### config.mk
export PLATFORM = asap7
export DESIGN_NAME = uart_tx
export DESIGN_NICKNAME = d
export VERILOG_FILES = /design/src/rtl/uart_pkg.sv /design/src/rtl/uart_tx.sv
export SDC_FILE = /design/constraint.sdc
export NUM_CORES = 1
export LEC_CHECK = 0
export ABC_CLOCK_PERIOD_IN_PS = 430
export BUFFER_PORTS_ARGS = -buffer_cell BUFx2_ASAP7_75t_R
export CAP_MARGIN = 25
export CORE_MARGIN = 2
export CORE_UTILIZATION = 50
export CORNER = WC
export DETAILED_ROUTE_END_ITERATION = 8
export PLACE_DENSITY = 0.72
export SYNTH_ARGS = -nofsm -noshare
export SYNTH_HDL_FRONTEND = slang
export SYNTH_SLANG_ARGS = --single-unit
export TNS_END_PERCENT = 1
### constraint.sdc
# times in ps, capacitances in fF
create_clock -name i_clk -period 430 [get_ports i_clk]
set_input_delay 21.5 -clock i_clk [delete_from_list [all_inputs] [get_ports i_clk]]
set_output_delay 21.5 -clock i_clk [all_outputs]
set_load 2 [all_outputs]
### src/rtl/uart_pkg.sv
// Shared UART definitions: FSM state encodings and default oversampling constants.
// UART_TX_PARITY_EN widens the state type to make room for ST_PARITY.
package uart_pkg;

`ifdef UART_TX_PARITY_EN
    typedef enum logic [2:0] {
        ST_IDLE   = 3'd0,
        ST_START  = 3'd1,
        ST_DATA   = 3'd2,
        ST_STOP   = 3'd3,
        ST_PARITY = 3'd4
    } uart_state_t;
`else
    typedef enum logic [1:0] {
        ST_IDLE  = 2'd0,
        ST_START = 2'd1,
        ST_DATA  = 2'd2,
        ST_STOP  = 2'd3
    } uart_state_t;
`endif

    localparam int N_TICK_DEF  = 16;
    localparam int SB_TICK_DEF = 16;

endpackage

### src/rtl/uart_tx.sv
// UART transmitter: LSB-first start/data/stop framing driven by a 16x baud tick.
// Define UART_TX_PARITY_EN to insert an even-parity bit between DATA and STOP.
module uart_tx
    import uart_pkg::*;
#(
    parameter int NB_BITS     = 8,
    parameter int N_TICK      = N_TICK_DEF,
    parameter int SB_TICK     = SB_TICK_DEF,
    parameter int NB_TICK_CNT = 5,
    parameter int NB_BIT_CNT  = 3
) (
    input  logic               i_clk,
    input  logic               i_rst,
    input  logic               i_tick,
    input  logic               i_tx_start,
    input  logic [NB_BITS-1:0] i_data,
    output logic               o_tx,
    output logic               o_tx_done,
    output logic               o_busy
);

    localparam logic [NB_TICK_CNT-1:0] TICK_LAST = NB_TICK_CNT'(N_TICK - 1);
    localparam logic [NB_TICK_CNT-1:0] STOP_LAST = NB_TICK_CNT'(SB_TICK - 1);
    localparam logic [NB_BIT_CNT-1:0]  BIT_LAST  = NB_BIT_CNT'(NB_BITS - 1);

    uart_state_t              r_state,      w_state_next;
    logic [NB_TICK_CNT-1:0]   r_tick_cnt,   w_tick_cnt_next;
    logic [NB_BIT_CNT-1:0]    r_bit_idx,    w_bit_idx_next;
    logic [NB_BITS-1:0]       r_shreg,      w_shreg_next;
    logic                     r_start_prev;
    logic                     r_tx,         w_tx_next;
    logic                     r_tx_done,    w_tx_done_next;
    logic                     r_busy;
    logic                     w_edge;
`ifdef UART_TX_PARITY_EN
    logic                     r_parity,     w_parity_next;
`endif

    assign w_edge = i_tx_start && !r_start_prev;

    always_comb begin
        w_state_next    = r_state;
        w_tick_cnt_next = r_tick_cnt;
        w_bit_idx_next  = r_bit_idx;
        w_shreg_next    = r_shreg;
        w_tx_done_next  = 1'b0;
`ifdef UART_TX_PARITY_EN
        w_parity_next   = r_parity;
`endif
        unique case (r_state)
            ST_IDLE: begin
                if (w_edge) begin
                    w_state_next    = ST_START;
                    w_shreg_next    = i_data;
                    w_tick_cnt_next = '0;
`ifdef UART_TX_PARITY_EN
                    w_parity_next   = ^i_data;
`endif
                end
            end
            ST_START: begin
                if (i_tick) begin
                    if (r_tick_cnt == TICK_LAST) begin
                        w_state_next    = ST_DATA;
                        w_tick_cnt_next = '0;
                        w_bit_idx_next  = '0;
                    end else begin
                        w_tick_cnt_next = r_tick_cnt + NB_TICK_CNT'(1);
                    end
                end
            end
            ST_DATA: begin
                if (i_tick) begin
                    if (r_tick_cnt == TICK_LAST) begin
                        w_shreg_next    = r_shreg >> 1;
                        w_tick_cnt_next = '0;
                        if (r_bit_idx == BIT_LAST) begin
`ifdef UART_TX_PARITY_EN
                            w_state_next = ST_PARITY;
`else
                            w_state_next = ST_STOP;
`endif
                        end else begin
                            w_bit_idx_next = r_bit_idx + NB_BIT_CNT'(1);
                        end
                    end else begin
                        w_tick_cnt_next = r_tick_cnt + NB_TICK_CNT'(1);
                    end
                end
            end
`ifdef UART_TX_PARITY_EN
            ST_PARITY: begin
                if (i_tick) begin
                    if (r_tick_cnt == TICK_LAST) begin
                        w_state_next    = ST_STOP;
                        w_tick_cnt_next = '0;
                    end else begin
                        w_tick_cnt_next = r_tick_cnt + NB_TICK_CNT'(1);
                    end
                end
            end
`endif
            ST_STOP: begin
                if (i_tick) begin
                    if (r_tick_cnt == STOP_LAST) begin
                        w_state_next    = ST_IDLE;
                        w_tick_cnt_next = '0;
                        w_tx_done_next  = 1'b1;
                    end else begin
                        w_tick_cnt_next = r_tick_cnt + NB_TICK_CNT'(1);
                    end
                end
            end
            default: w_state_next = ST_IDLE;
        endcase

        // NOTE: the line level is derived from the next state so the registered o_tx
        // changes on the same edge the state does, with no glitchy combinational output.
        unique case (w_state_next)
            ST_START:  w_tx_next = 1'b0;
            ST_DATA:   w_tx_next = w_shreg_next[0];
`ifdef UART_TX_PARITY_EN
            ST_PARITY: w_tx_next = w_parity_next;
`endif
            default:   w_tx_next = 1'b1;
        endcase
    end

    always_ff @(posedge i_clk) begin
        if (i_rst) begin
            r_state      <= ST_IDLE;
            r_tick_cnt   <= '0;
            r_bit_idx    <= '0;
            r_shreg      <= '0;
            r_start_prev <= 1'b0;
            r_tx         <= 1'b1;
            r_tx_done    <= 1'b0;
            r_busy       <= 1'b0;
`ifdef UART_TX_PARITY_EN
            r_parity     <= 1'b0;
`endif
        end else begin
            r_state      <= w_state_next;
            r_tick_cnt   <= w_tick_cnt_next;
            r_bit_idx    <= w_bit_idx_next;
            r_shreg      <= w_shreg_next;
            r_start_prev <= i_tx_start;
            r_tx         <= w_tx_next;
            r_tx_done    <= w_tx_done_next;
            r_busy       <= (w_state_next != ST_IDLE);
`ifdef UART_TX_PARITY_EN
            r_parity     <= w_parity_next;
`endif
        end
    end

    assign o_tx      = r_tx;
    assign o_tx_done = r_tx_done;
    assign o_busy    = r_busy;

endmodule

==> results of run 1 <==
==> critical path, stage by stage, from the launching register on <==
cell and delay (ps):
DFFHQNx1 112, OR3x1 72, OR5x1 86, AO21x1 45, OA211x2 57, AOI22x1 22
==> power breakdown <==
part | total (W) | internal [W] | switching, W
Clock | 0.0000187 | 0.00000567 | 0.0000131
Combinational | 0.0000146 | 0.00000720 | 0.00000719
Sequential | 0.0000508 | 0.0000495 | 0.00000120
==> per-stage QoR <==
stage | setup WS [ps] | hold WS (ps)
6_report | 10.9 | 7.64
4_1_cts | 12.7 | 5.30
3_5_place_dp | 23.4 | 59.9
3_3_place_gp | 23.6 | 59.7
5_1_grt | 0.257 | 2.13
2_1_floorplan | 24.4 | 32.5
==> worst max-delay path by stage <==
stage / start / endpoint / slack [ps] / cells after the start
final: r_tick_cnt[2]$_SDFFE_PP0P_ / o_tx$_SDFF_PP1_ / 11 / 5
after global routing: r_state[1]$_SDFF_PP0_ / o_tx$_SDFF_PP1_ / 0.3 / 6
after CTS: r_tick_cnt[2]$_SDFFE_PP0P_ / o_tx$_SDFF_PP1_ / 13 / 5
after detailed placement: r_state[1]$_SDFF_PP0_ / o_tx$_SDFF_PP1_ / 23 / 6
after global placement: r_tick_cnt[2]$_SDFFE_PP0P_ / o_tx$_SDFF_PP1_ / 24 / 5
after floorplan: r_state[1]$_SDFF_PP0_ / o_tx$_SDFF_PP1_ / 24 / 6
==> flip-flops by register name (all words and copies together), names as in the netlist <==
signal        cells
r_tick_cnt        5
o_tx_done         1
r_shreg           8
r_bit_idx         3
r_start_prev      1
o_tx              1
o_busy            1
r_state           2
==> layer usage <==
layer,wire (um),global-route usage (%)
M2,114,8.09
M3,131,7.30
M4,23,1.70
M5,9,1.48
M6,0,0
M7,0,0
==> layout by cell type (no fill, tap or decap), types with 2 or more instances in the layout <==
cell type and count:
OR2x2 4, OA21x2 12, OR3x1 5, AOI21x1 5, NAND2x1 11, BUFx2 30
AO21x1 5, OR5x1 3, AND3x1 6, INVx1 14, NOR2x1 4, AND4x1 2
AND2x2 11, OAI21x1 11, OA211x2 3, DFFHQNx1 22
==> repair_timing <==
action	4_1_cts	5_1_grt
hold buffers	4	0
endpoints found under the setup margin	0	0
hold endpoints to repair	5	0
==> cell type report <==
class,count,area (um^2)
inverter,14,0.612
clock buffer,3,0.219
tap,40,1.17
sequential,22,6.42
fill,177,11.6
multi-input combinational,89,8.97
timing repair buffer,27,1.97
==> cell families (layout without fill, tap and decap cells) <==
group / count (synthesis) / in the layout
XOR/XNOR: 1 / 1
flip-flops: 22 / 22
buffers and inverters: 23 / 44
AND/OR/NAND/NOR: 51 / 51
AO/OA/AOI/OAI: 37 / 37
==> flow_metrics.tcl, run 1 <==
set metrics [dict create \
    reg2reg_setup_slack_ps 11 \
    synth_fa_ha_area_share_pct 0 \
    min_period_ps 419 \
    arrival_ps 463 \
    layout.cells.non_filler 195 \
    synth_top_area_share_pct 37.9 \
    r2r-end "o_tx$_SDFF_PP1_" \
    fmax_mhz 2390 \
    port_buffers 14 \
    ios 15 \
    ys_seq_area_share_pct 37.9 \
    syn_area_um2 16.9 \
    via_per_inst 6.11 \
    dr.pass1.iters 2 \
    synth.area.top_cells "DFFHQNx1 38%, OAI21x1 7.6%, OA21x2 7.2%, AND2x2 5.7%, NAND2x1 5.7%" \
    hp-class "primary input to flop" \
    antenna_cells 0 \
    design.core.area_um2 30.9 \
    drc 0 \
    cts_root_buf "BUFx2" \
    cellPowerDensity_mw_per_mm2 4350 \
    clock_sinks 22 \
    die_w_um 9.82 \
    r2r-start "r_tick_cnt[2]$_SDFFE_PP0P_" \
    synth_cell_type_count 25 \
    num_vias 1191 \
    worstPathRequired_ps 474 \
    clk_path_buf_depth 2 \
    setup_viol 0 \
    cp-start-kind "flop" \
    grt_max_degree 18 \
    h-tree-depth 1 \
    cp_max_fo 5 \
    drt_wl_total_um 278 \
    p_leak_nw 236 \
    fin_tns_setup_ps 0 \
    finalHoldViolations 0 \
    synthesis.instances 134 \
    cap_violations 0 \
    start_util_pct 54.7 \
    timing.final.crit_share_pct 97.5 \
    wl_per_cell_um 1.43 \
    die_area_um2 96.3 \
    clk_latency_ps 69 \
    ctsResizeCount 0 \
    grt_first_pass_wirelength_um 494 \
    final_area_um2 19.3 \
    drive_gt1_share_pct 40.6 \
    worst_pin_slew_ps 170 \
    drv_slew 0 \
    track_usage_pct 3.81 \
    gp_congestion 0.500 \
    hold_path_end "r_start_prev$_SDFF_PP0_" \
    numCtsBuffers 3 \
    placed_cells 188 \
    rsz0062_at_grt "no" \
    critPathKind "flop to flop" \
    cts_setup_buffers 0 \
    synth_top_flop_cell "DFFHQNx1" \
    yosysWarningCount 1 \
    cts.clk_slew.worst_paths_ps 54 \
    max-slew-margin-rel_pct 47.0 \
    yosysTopAreaCell "DFFHQNx1" \
    min_path_cells 3 \
    placed_area_um2 18.8 \
    rows 20 \
    synth.net_count 146 \
    dieHeight_um 9.82 \
    grt_pass1_vias 1134 \
    worstHoldStart "i_tx_start" \
    drt_iter0_drc 20 \
    nets 169 \
    async_flop_share_pct 0 \
    synth-simple-area-share_pct 28.3 \
    grt-ovfl-total 0 \
    status "complete, no violations" \
    synth_commonest_cells "22 x DFFHQNx1, 14 x INVx1, 12 x OA21x2" \
    synth.avg_cell_area_um2 0.126 \
    synth_xor_area_share_pct 0.948 \
    total_power_w 0.0000841 \
    synth_compound_area_share_pct 23.8 \
    cp-end-kind "flop" \
    dp_hpwl_um 224 \
    cts_tree "built" \
    ant_nets 0 \
    peakVddDrop_v 0.00248 \
    synth.most_common_cell "DFFHQNx1" \
    area_growth_pct 14.4 \
    ff2ff_path_depth 5 \
    ys_ff_latch 22 \
    clock_skew_ps 7.09 \
    fin_util_pct 62.6 \
    synth_comb_area_leader "simple AND/OR/NAND/NOR gates" \
]
Power figures use the tool's default switching activity.
==> run 2: changes to the inputs <==
CORE_MARGIN = 1   (was 2)
==> flow_metrics.tcl, run 2 (synthesized netlist as in run 1, its figures left out) <==
set metrics [dict create \
    status "complete, no violations" \
    dieHeight_um 7.82 \
    path_cells "OR3x1 -> OR5x1 -> AO21x1 -> OA211x2 -> AOI22x1" \
    nets 169 \
    grt_use_m2_pct 12.3 \
    area_growth_pct 15.4 \
    layout.cells.most_common "BUFx2" \
    clock_sinks 22 \
    seqPwrFrac_pct 57.7 \
    peakVddDrop_v 0.00307 \
    antenna_cells 0 \
    rsz0062_at_grt "no" \
    hp-class "primary input to flop" \
    die_w_um 7.82 \
    critPathKind "flop to flop" \
    sw_frac_of_total_pct 25.2 \
    ant_nets 0 \
    via_per_inst 5.76 \
    p_leak_nw 237 \
    setup_viol 0 \
    top_regs "r_shreg (8), r_tick_cnt (5), r_bit_idx (3)" \
    cp-start-kind "flop" \
    min_period_ps 419 \
    cp_slowest_cell "DFFHQNx1" \
    arrival_ps 464 \
    cts_tree "built" \
    numCtsBuffers 3 \
    power_frac_clock_pct 26.0 \
    clk_path_buf_depth 2 \
    num_vias 1140 \
    ios 15 \
    timing.final.crit_share_pct 97.4 \
    final_cell_mix "30 x BUFx2, 22 x DFFHQNx1, 14 x INVx1" \
    top_register "r_shreg" \
    cap_violations 0 \
    crit_family "simple AND/OR/NAND/NOR gates" \
    grt-ovfl-total 0 \
    start_util_pct 51.6 \
    cpPeakStageDelay_ps 111 \
    cellPowerDensity_mw_per_mm2 4510 \
    holdWs_ps 3.35 \
    dr.pass1.iters 3 \
    grtUsagem4_pct 2.64 \
    fin_util_pct 59.6 \
    cp_num_buf_inv 0 \
    wl_per_cell_um 1.28 \
    fillers 182 \
    finalHoldViolations 0 \
    clock_skew_ps 7.63 \
    max-slew-margin-rel_pct 46.6 \
    dp_hpwl_um 202 \
    gr-usage-m3_pct 11.4 \
    drt_iter0_drc 20 \
    grt_pass1_vias 1142 \
    cts.clk_slew.worst_paths_ps 58 \
    drive_gt1_share_pct 41.0 \
    drc 0 \
    grt_max_degree 18 \
    track_usage_pct 5.82 \
    largest_reg_flops 8 \
    ctsResizeCount 0 \
    internal_power_w 0.0000657 \
    drt_wl_total_um 253 \
    drv_slew 0 \
    cp-end-kind "flop" \
    worst_pin_slew_ps 171 \
    gp_congestion 0.485 \
    h-tree-depth 1 \
    design.core.area_um2 32.8 \
    worstPathRequired_ps 475 \
    placed_area_um2 18.8 \
    cts_root_buf "BUFx2" \
    port_buffers 14 \
    comb_power_share_pct 16.3 \
    p_switching_w 0.0000222 \
    top_usage_layer "M2" \
    clk_latency_ps 71 \
    cp_max_fo 5 \
    final_area_um2 19.5 \
    die_area_um2 61.1 \
    fin_tns_setup_ps 0 \
    fmax_mhz 2390 \
    rows 21 \
    grt_first_pass_wirelength_um 450 \
    total_power_w 0.0000881 \
]
run 2: metal layers:
metal	wire length, um	vias up
M7	0	-
M6	0	0
M5	11	0
M4	18	11
M3	120	41
M2	103	593
M1	-	495
run 2: stage by stage:
step,setup slack [ps],cells
6_report,11.3,198
5_1_grt,0.826,198
2_1_floorplan,24.4,134
3_3_place_gp,11.3,189
4_1_cts,13.4,198
3_5_place_dp,7.18,189
run 2: area by class of cell:
class / count / area, um^2 / share of cell area [%]
Clock buffer: 4 / 0.335 / 1.72
Multi-Input combinational cell: 89 / 8.97 / 45.9
Timing Repair Buffer: 27 / 1.97 / 10.1
Inverter: 14 / 0.612 / 3.14
Sequential cell: 22 / 6.42 / 32.9
Tap cell: 42 / 1.22 / 6.27
run 2: path summary, 6_finish.rpt:
| check | from | to | slack, ps | depth (start not counted) |
|---|---|---|---|---|
| min | i_tx_start | r_start_prev$_SDFF_PP0_ | 3 | 3 |
| max | r_tick_cnt[2]$_SDFFE_PP0P_ | o_tx$_SDFF_PP1_ | 11 | 5 |
| max reg2reg | r_tick_cnt[2]$_SDFFE_PP0P_ | o_tx$_SDFF_PP1_ | 11 | 5 |
| min reg2reg | r_shreg[5]$_SDFFE_PP0P_ | r_shreg[5]$_SDFFE_PP0P_ | 100 | 2 |
run 2: power groups by stage:
stage	clock network [W]	logic, W	registers, W
floorplan	0	0.0000115	0.0000527
global placement	0	0.0000139	0.0000529
detailed placement	0	0.0000140	0.0000528
CTS	0.0000233	0.0000145	0.0000509
global route	0.0000248	0.0000153	0.0000510
finish	0.0000229	0.0000144	0.0000508
run 2: worst min-delay path, delay by kind of cell:
kind                   cells  cell delay, ps
and+or+nand+nor            1              30
buffers and inverters      2              52
run 2: repair_timing:
| action | CTS | global route |
|---|---|---|
| hold buffers | 4 | 0 |
| setup endpoints to repair | 4 | 0 |
| setup buffers | 1 | 0 |
| endpoints found under the hold margin | 5 | 0 |
==> run 3: changes to the inputs <==
ABC_AREA = 1   (was not set)
CAP_MARGIN = 0   (was 25)
==> flow_metrics.tcl, run 3 <==
set metrics [dict create \
    drv_slew 0 \
    die_area_um2 60.9 \
    ys_ff_latch 22 \
    timing.final.crit_share_pct 87.2 \
    via_per_inst 5.44 \
    synth.net_count 145 \
    cp-end-kind "flop" \
    synth.avg_cell_area_um2 0.127 \
    worstPathRequired_ps 487 \
    port_buffers 14 \
    dp_hpwl_um 198 \
    final_cell_mix "25 x BUFx2, 22 x DFFHQNx1, 14 x INVx1, 14 x NAND2x1, 14 x AOI21x1" \
    cp_max_fo 9 \
    clk_latency_ps 69 \
    synthesis.instances 133 \
    yosysWarningCount 1 \
    cp-endpoint "r_shreg[7]$_SDFFE_PP0P_" \
    drc 0 \
    max-slew-margin-rel_pct 63.6 \
    status "complete, no violations" \
    die_w_um 7.81 \
    layout.cells.most_common "BUFx2" \
    cts.clk_slew.worst_paths_ps 55 \
    p_leak_nw 214 \
    design.core.area_um2 32.8 \
    multi_input_area_um2 9.35 \
    cts_tree "built" \
    dr.pass1.iters 2 \
    synth.area.top_cells "DFFHQNx1 38%, AOI21x1 9.7%, NAND2x1 7.3%, NOR2x1 6.7%, AO21x1 5.7%" \
    grt_pass1_vias 1125 \
    hp-class "primary input to flop" \
    arrival_ps 432 \
    async_flop_share_pct 0 \
    ctsResizeCount 0 \
    clock_sinks 22 \
    cellPowerDensity_mw_per_mm2 4410 \
    rows 21 \
    top_register "r_shreg" \
    ff2ff_path_depth 6 \
    drive_gt1_share_pct 32.3 \
    synth_cell_type_count 22 \
    largest_reg_flops 8 \
    placed_area_um2 18.9 \
    gp_congestion 0.458 \
    min_path_cells 4 \
    synth_commonest_cells "22 x DFFHQNx1, 14 x AOI21x1, 14 x INVx1, 14 x NAND2x1, 13 x NOR2x1" \
    fillers 173 \
    ios 15 \
    area_growth_pct 16.7 \
    crit_path_start "r_tick_cnt[0]$_SDFFE_PP0P_" \
    r2r-start "r_tick_cnt[0]$_SDFFE_PP0P_" \
    peakVddDrop_v 0.00302 \
    final_area_um2 19.7 \
    reg2reg_setup_slack_ps 55 \
    drt_iter0_drc 26 \
    fmax_mhz 2670 \
    track_usage_pct 5.74 \
    dieHeight_um 7.81 \
    synth.most_common_cell "DFFHQNx1" \
    nets 169 \
    num_vias 1071 \
    finalHoldViolations 0 \
    grt_max_degree 14 \
    numCtsBuffers 3 \
    syn_area_um2 16.9 \
    top_regs "r_shreg (8), r_tick_cnt (5), r_bit_idx (3)" \
    setup_viol 0 \
    rsz0062_at_grt "no" \
    r2r-end "r_shreg[7]$_SDFFE_PP0P_" \
    grt_first_pass_wirelength_um 442 \
    synth_top_area_share_pct 38.1 \
    clk_path_buf_depth 2 \
    start_util_pct 51.4 \
    fin_util_pct 60.0 \
    worst_pin_slew_ps 116 \
    min_period_ps 375 \
    cts_setup_buffers 0 \
    grt-ovfl-total 0 \
    layout.cells.non_filler 197 \
    yosysTopAreaCell "DFFHQNx1" \
    cap_violations 0 \
    synth_top_flop_cell "DFFHQNx1" \
    cts_root_buf "BUFx2" \
    cp-start-kind "flop" \
    critPathKind "flop to flop" \
    placed_cells 187 \
    drt_wl_total_um 248 \
    ant_nets 0 \
    wl_per_cell_um 1.26 \
    antenna_cells 0 \
    register_area_um2 6.42 \
    ys_seq_area_share_pct 38.1 \
    clock_skew_ps 6.90 \
    fin_tns_setup_ps 0 \
    holdWs_ps 1.45 \
    h-tree-depth 1 \
]
run 3: layer usage:
metal,global-route usage [%],routed length [um],up-vias
M7,0,0,-
M4,1.94,13,13
M3,12.5,125,35
M1,-,-,477
M5,2.31,12,0
M6,0,0,0
M2,11.3,97,546
run 3: per-stage QoR:
stage / total power (W) / setup WS (ps)
after CTS: 0.0000868 / 55.9
after global routing: 0.0000895 / 41.3
after floorplan: 0.0000659 / 86.4
after detailed placement: 0.0000690 / 58.5
final: 0.0000866 / 55.2
after global placement: 0.0000689 / 70.5
run 3: cell families (layout without fill, tap and decap cells):
family,count (synthesis),in the layout,synth area share (%)
and+or+nand+nor,50,50,29.9
AOI/OAI and AO/OA,40,40,25.5
DFF,22,22,38.1
buffers and inverters,21,43,6.49
run 3: layout make-up:
cell class	instances	area share, %
multi-input cells	90	47.5
well taps	42	6.23
clock buffers	3	1.11
repair buffers	22	8.15
flip-flops and latches	22	32.6
inverters	18	4.37
run 3: how the worst min path moves through the flow:
stage	from	to	slack, ps
after CTS	i_tx_start	r_start_prev$_SDFF_PP0_	1
after floorplan	i_rst	o_busy$_SDFF_PP0_	17
after global placement	i_tx_start	r_start_prev$_SDFF_PP0_	60
final	i_data[2]	r_shreg[2]$_SDFFE_PP0P_	1
after detailed placement	i_tx_start	r_start_prev$_SDFF_PP0_	61
after global routing	i_tx_start	r_start_prev$_SDFF_PP0_	0.1
run 3: report_power, final:
part            total, W  leakage (nW)  switching, W  internal [W]
sequential     0.0000512          58.3    0.00000110     0.0000500
combinational  0.0000164           152    0.00000893    0.00000736
clock          0.0000190          2.83     0.0000133    0.00000567
total          0.0000866           214     0.0000234     0.0000631
run 3: worst max-delay path, stage by stage, from the launching register on:
cell      delay [ps]
DFFHQNx1         116
NOR2x2            46
NAND3x2           41
OAI21x1           53
AO21x1            51
AOI21x1           18
BUFx2             33
run 3: timing repair:
action,CTS,global route
hold buffers,4,3
setup endpoints to repair,0,0
endpoints found under the hold margin,4,3
